`src/rtl/snake_turn_ctrl_pkg.sv`:
```
// Shared types and constants for the snake turn controller and its dice counter.
// Board geometry, dice range and the turn FSM encoding live here.
package snake_turn_ctrl_pkg;

    localparam int POS_W  = 7;
    localparam int DICE_W = 3;

    localparam logic [POS_W-1:0]  BOARD_MAX = 7'd100;
    localparam logic [DICE_W-1:0] DICE_MAX  = 3'd6;

    typedef enum logic [2:0] {
        IDLE    = 3'd0,
        ISSUE   = 3'd1,
        CAPTURE = 3'd2,
        UPDATE  = 3'd3,
        WIN     = 3'd4
    } state_t;

    // Position 0 is off-board, so only 1..BOARD_MAX is a legal resolved square.
    function automatic logic pos_in_range(input logic [POS_W-1:0] p);
        return (p != '0) && (p <= BOARD_MAX);
    endfunction

    function automatic logic [1:0] next_player(input logic [1:0] cur, input int num_players);
        return (cur == 2'(num_players - 1)) ? 2'd0 : cur + 2'd1;
    endfunction

endpackage

```
`src/rtl/snake_turn_ctrl_if.sv`:
```
// Move-stage link: the controller presents a move, the combinational stage
// answers with the resolved square in the same cycle.
interface snake_turn_ctrl_if;
    import snake_turn_ctrl_pkg::*;

    // mv_valid qualifies mv_position/mv_dice; there is no ready, the stage is
    // combinational and mv_new_position is only meaningful while mv_valid=1.
    logic [POS_W-1:0]  mv_position;
    logic [DICE_W-1:0] mv_dice;
    logic              mv_valid;
    logic [POS_W-1:0]  mv_new_position;

    modport master (
        output mv_position,
        output mv_dice,
        output mv_valid,
        input  mv_new_position
    );

    modport slave (
        input  mv_position,
        input  mv_dice,
        input  mv_valid,
        output mv_new_position
    );

endinterface

```
`src/rtl/snake_dice_counter.sv`:
```
// Free-running dice: steps 1..DICE_MAX every clock, wrapping back to 1.
module snake_dice_counter
    import snake_turn_ctrl_pkg::*;
(
    input  logic              clk,
    input  logic              rst_n,
    output logic [DICE_W-1:0] value
);

    always_ff @(posedge clk or negedge rst_n) begin
        if (!rst_n) begin
            value <= 3'd1;
        end else if (value == DICE_MAX) begin
            value <= 3'd1;
        end else begin
            value <= value + 3'd1;
        end
    end

endmodule

```
`src/rtl/snake_turn_ctrl.sv`:
```
// Turn controller: takes a roll, presents the move to the move stage, captures
// the resolved square and advances the player rotation until someone wins.
module snake_turn_ctrl
    import snake_turn_ctrl_pkg::*;
#(
    parameter int NUM_PLAYERS   = 2,
    parameter int SETTLE_CYCLES = 1
) (
    input  logic              clk,
    input  logic              rst_n,
    input  logic              roll_req,
    input  logic              new_game,
    input  logic              dice_force_en,
    input  logic [DICE_W-1:0] dice_force_val,
    snake_turn_ctrl_if.master mv,
    output logic [1:0]        cur_player,
    output logic [DICE_W-1:0] last_dice,
    output logic              busy,
    output logic              game_over,
    output logic [1:0]        winner,
    output logic              err,
    output state_t            state
);

    localparam logic [1:0] SETTLE_LAST = 2'(SETTLE_CYCLES - 1);

    logic [DICE_W-1:0] dice_value;
    logic [DICE_W-1:0] roll_val;
    logic [1:0]        settle_cnt;
    logic [POS_W-1:0]  pos [4];

    snake_dice_counter u_dice (
        .clk   (clk),
        .rst_n (rst_n),
        .value (dice_value)
    );

    assign roll_val = dice_force_en ? dice_force_val : dice_value;

    // Single FSM; every output is a register so nothing glitches toward the move stage.
    always_ff @(posedge clk or negedge rst_n) begin
        if (!rst_n) begin
            state          <= IDLE;
            settle_cnt     <= '0;
            for (int i = 0; i < 4; i++) pos[i] <= '0;
            mv.mv_valid    <= 1'b0;
            mv.mv_position <= '0;
            mv.mv_dice     <= '0;
            cur_player     <= '0;
            last_dice      <= '0;
            busy           <= 1'b0;
            game_over      <= 1'b0;
            winner         <= '0;
            err            <= 1'b0;
        end else if (new_game) begin
            state          <= IDLE;
            settle_cnt     <= '0;
            for (int i = 0; i < 4; i++) pos[i] <= '0;
            mv.mv_valid    <= 1'b0;
            mv.mv_position <= '0;
            mv.mv_dice     <= '0;
            cur_player     <= '0;
            last_dice      <= '0;
            busy           <= 1'b0;
            game_over      <= 1'b0;
            winner         <= '0;
            err            <= 1'b0;
        end else begin
            case (state)
                IDLE: begin
                    if (roll_req) begin
                        last_dice      <= roll_val;
                        mv.mv_valid    <= 1'b1;
                        mv.mv_position <= pos[cur_player];
                        mv.mv_dice     <= roll_val;
                        busy           <= 1'b1;
                        settle_cnt     <= '0;
                        state          <= ISSUE;
                    end
                end
                ISSUE: begin
                    if (settle_cnt == SETTLE_LAST) begin
                        state <= CAPTURE;
                    end else begin
                        settle_cnt <= settle_cnt + 2'd1;
                    end
                end
                CAPTURE: begin
                    // An out-of-board answer leaves the player where they were.
                    if (pos_in_range(mv.mv_new_position)) begin
                        pos[cur_player] <= mv.mv_new_position;
                    end else begin
                        err <= 1'b1;
                    end
                    mv.mv_valid    <= 1'b0;
                    mv.mv_position <= '0;
                    mv.mv_dice     <= '0;
                    state          <= UPDATE;
                end
                UPDATE: begin
                    busy <= 1'b0;
                    if (pos[cur_player] == BOARD_MAX) begin
                        winner    <= cur_player;
                        game_over <= 1'b1;
                        state     <= WIN;
                    end else begin
                        if (last_dice != DICE_MAX) begin
                            cur_player <= next_player(cur_player, NUM_PLAYERS);
                        end
                        state <= IDLE;
                    end
                end
                WIN: begin
                    state <= WIN;
                end
                default: begin
                    state <= IDLE;
                end
            endcase
        end
    end

endmodule

```
`src/flat_wrapper.sv`:
```
// flat-port wrapper written by rule: the top's interface ports become plain ports
module snake_turn_ctrl_flat import snake_turn_ctrl_pkg::*;
#(
    parameter int NUM_PLAYERS   = 2,
    parameter int SETTLE_CYCLES = 1
)
  (clk, rst_n, roll_req, new_game, dice_force_en, dice_force_val, cur_player, last_dice, busy, game_over, winner, err, state, mv_mv_position, mv_mv_dice, mv_mv_valid, mv_mv_new_position);
  snake_turn_ctrl_if mv_i ();
  input  logic clk;
  input  logic rst_n;
  input  logic roll_req;
  input  logic new_game;
  input  logic dice_force_en;
  input  logic [DICE_W-1:0] dice_force_val;
  output logic [1:0] cur_player;
  output logic [DICE_W-1:0] last_dice;
  output logic busy;
  output logic game_over;
  output logic [1:0] winner;
  output logic err;
  output state_t state;
  output wire logic [$bits(mv_i.mv_position)-1:0] mv_mv_position;
  output wire logic [$bits(mv_i.mv_dice)-1:0] mv_mv_dice;
  output wire logic [$bits(mv_i.mv_valid)-1:0] mv_mv_valid;
  input wire logic [$bits(mv_i.mv_new_position)-1:0] mv_mv_new_position;
  assign mv_mv_position = mv_i.mv_position;
  assign mv_mv_dice = mv_i.mv_dice;
  assign mv_mv_valid = mv_i.mv_valid;
  assign mv_i.mv_new_position = mv_mv_new_position;
  snake_turn_ctrl #(.NUM_PLAYERS(NUM_PLAYERS), .SETTLE_CYCLES(SETTLE_CYCLES)) u_core (.clk(clk), .rst_n(rst_n), .roll_req(roll_req), .new_game(new_game), .dice_force_en(dice_force_en), .dice_force_val(dice_force_val), .mv(mv_i), .cur_player(cur_player), .last_dice(last_dice), .busy(busy), .game_over(game_over), .winner(winner), .err(err), .state(state));
endmodule
```
`config.mk`:
```
export PLATFORM = ihp-sg13g2
export DESIGN_NAME = snake_turn_ctrl_flat
export DESIGN_NICKNAME = d
export VERILOG_FILES = /design/src/rtl/snake_turn_ctrl_pkg.sv /design/src/rtl/snake_turn_ctrl_if.sv /design/src/rtl/snake_dice_counter.sv /design/src/rtl/snake_turn_ctrl.sv /design/src/flat_wrapper.sv
export SDC_FILE = /design/constraint.sdc
export NUM_CORES = 1
export LEC_CHECK = 0
export BUFFER_PORTS_ARGS = -buffer_cell sg13g2_buf_2
export CAP_MARGIN = 25
export CORE_ASPECT_RATIO = 1.25
export CORE_MARGIN = 20
export CORE_UTILIZATION = 30
export DETAILED_ROUTE_END_ITERATION = 10
export PLACE_DENSITY = 0.5
export SLEW_MARGIN = 20
export SYNTH_ARGS = -nofsm -noshare
export SYNTH_HDL_FRONTEND = slang
export SYNTH_SLANG_ARGS = --single-unit
```
`constraint.sdc`:
```
create_clock -name clk -period 1.33 [get_ports clk]
set_input_delay 0.266 -clock clk [delete_from_list [all_inputs] [get_ports clk]]
set_output_delay 0.266 -clock clk [all_outputs]
set_load 0.01 [all_outputs]
```
==> reports/summary.txt <==
Layout area overhead -> 25.0%
grt total ovfl -> 0
Buffers on Ports -> 38
post-CTS sizing -> 0
Syn Area/Cell -> 19.3 sq um
CP Data Arrival Time -> 1.41 ns
worst skew pair latency -> 0.29 ns
clk sinks -> 57
Final ANT Viol Nets -> 0
TritonCTS clock tree -> done
Layout Nets -> 374
GRT Metal4 Usage -> 0%
CP required -> 1.50 ns
GR Util Metal3 -> 7.87%
Reg-to-Reg Start -> u_core.cur_player[0]
Worst IR Drop VDD -> 16,500 uV
Setup CP Type -> reg -> reg
num ports -> 39
Setup-failing EPs final -> 0
#FFs+latches synth -> 57
crit share post-route -> 93.3%
count of unique library cells instantiated by Yosys -> 29
post-layout min period -> 1.24 ns
drc violations -> 0
die height -> 188 um
status -> finished with violations
number of cells on the critical path -> 6
Mapped Nets -> 289
Place WS -> -0.142 ns
Slew @ Worst Pin -> 0.220 ns
Overall Global Routing Usage -> 4.73%
clock root buffer -> buf_8
number of H-tree levels -> 4
share of layout cells above drive strength 1 -> 19.2%
DP HPWL -> 7650 um
Initial Utilization -> 31.1%
Via density -> 5.98
gp weighted congestion -> 0.527
Core Area -> 17,000 sq um
crit start category -> flip-flop
First-pass DRT Iterations -> 4
unrepaired setup endpoints after global routing -> false
Top delay family on crit path -> multiplexers
largest net degree at the start of global routing -> 17
CP Cell Sequence -> buf_2, mux4_1, nor4_2, nand3_1, buf_4, mux2_1
cts hold-fix bufs -> 0
clk_skew -> 0.00465 ns
Metal2 GRT Util -> 11.5%
Bufs and invs on worst path -> 2
Gate Count Post-Synth -> 274
vias in the first global route -> 2,337
failing checks -> fanout limit
FP Rows -> 38
synthesized area -> 5280 sq um
initial antenna violation count -> 0
cell area power density -> 772 nW/um^2
full die area -> 29,900 sq um
Worst Path Max Fanout -> 7
grt peak-use layer -> Metal2
max-fanout violation count -> 1
DRT Wirelength -> 9880 um
DRT iter0 DRCs -> 82
Core Util, Final -> 38.9%
achievable frequency -> 0.806 GHz
leakage -> 692 nW
final hold vios -> 0
CTS clock-pin slew for the worst setup and hold paths -> 0.03 ns
Well Taps -> 0
register area share after synthesis -> 52.9%
Worst Reg-to-Reg Cells -> 6
maximum buffer depth of the clock tree -> 2
Worst Hold Slack -> 0.239 ns
Primary FF master, synth -> dfrbpq_1
n_diodes -> 0
Crit. End Element -> flip-flop
DIE WIDTH -> 159 um
first-pass GRT wire length -> 15,600 um
Max Transition Viols Final -> 0
via count -> 2,177
WL/cell -> 27.1 um
CP max-delay cell -> mux4_1
slowest cell delay on critical path -> 0.33 ns
most common cell after layout, fill and taps aside -> dfrbpq_1
most frequent cells in the layout -> dfrbpq_1 (57), buf_2 (44), nor2b_1 (41), buf_1 (34), mux2_1 (32)
cts bufs inserted -> 17
setup slack, reg-to-reg -> 0.09 ns
Reg-to-Reg End -> u_core.winner[0]
synth warn -> 1
worst hold path type -> in -> async
Setup WS post-layout -> 0.0896 ns
maxcap violations -> 0
slew margin rel. -> 91.2%
## cells by family (layout without fill, tap and decap cells)
group | after synthesis | in the layout | synth area share, %
multiplexers | 39 | 39 | 16.0
flip-flops | 57 | 57 | 52.9
buffers and inverters | 36 | 126 | 5.84
AND/OR/NAND/NOR | 107 | 107 | 18.9
AO/OA/AOI/OAI | 35 | 35 | 6.32
## through the flow
stage / cells / power [mW] / TNS [ns] / area [sq um]
after floorplan: 274 / 2.53 / 0 / 5280
after global placement: 337 / 2.64 / -1.29 / 5770
after detailed placement: 337 / 2.64 / -1.82 / 5770
after CTS: 362 / 5.13 / 0 / 6570
after global routing: 364 / 5.23 / 0 / 6600
final: 364 / 5.09 / 0 / 6600
## where the power goes
group | switching (mW) | internal [mW]
clock | 0.660 | 1.81
sequential | 0.0131 | 2.36
combinational | 0.138 | 0.111
## repair_timing
item / 4_1_cts / 5_1_grt
pin swaps: 1 / 1
setup endpoints to repair: 1 / 12
setup buffers: 1 / 2
## final cells by class
class	count	area [sq um]
Clock inverter	7	38.1
Sequential cell	57	2790
Timing Repair Buffer	83	737
Fill cell	1056	10400
Multi-Input combinational cell	181	2180
Inverter	19	103
Clock buffer	17	749
## cell usage after synthesis (2+ instances only)
library cell,n,area share (%)
nand4_1,6,1.2
inv_1,19,2.0
dfrbpq_1,57,53
nor2b_1,41,7.0
a22oi_1,2,0.41
mux4_1,7,5.1
nor4_1,2,0.41
nand2b_1,8,1.4
a21o_1,2,0.48
buf_2,3,0.52
nor2_1,10,1.4
nand3b_1,3,0.72
nand3_1,5,0.86
and2_1,2,0.34
mux2_1,32,11
nor2b_2,2,0.48
nand2_1,18,2.5
or4_1,2,0.55
o21ai_1,19,3.3
a21oi_1,11,1.9
and4_1,3,0.82
buf_16,2,1.7
buf_1,12,1.6
## worst max-delay path by stage
stage                          startpoint               end  slack (ns)
CTS                       u_core.state[1]    u_core.pos[24]        0.04
detailed placement  mv_mv_new_position[1]    u_core.pos[24]       -0.14
finish               u_core.cur_player[0]  u_core.winner[0]        0.09
global placement    mv_mv_new_position[1]    u_core.pos[24]       -0.09
global route         u_core.cur_player[0]  u_core.winner[0]        0.02
floorplan            u_core.cur_player[0]  u_core.winner[0]        0.11
## layer usage
layer	wire [um]	share of wire [%]
Metal3	4740	48
Metal4	52	0.53
Metal5	0	0
Metal2	5090	52
## registers in the layout (all words and copies together) (netlist names)
name and cells:
u_core.err 1, u_core.busy 1, u_core.last_dice 3, u_core.u_dice.value 3, u_core.state 3, u_core.winner 2, u_core.pos 28, u_core.game_over 1
u_core.mv.mv_dice 3, u_core.mv.mv_valid 1, u_core.cur_player 2, u_core.mv.mv_position 7, u_core.settle_cnt 2
No activity file was read; power rests on OpenSTA's default activity.
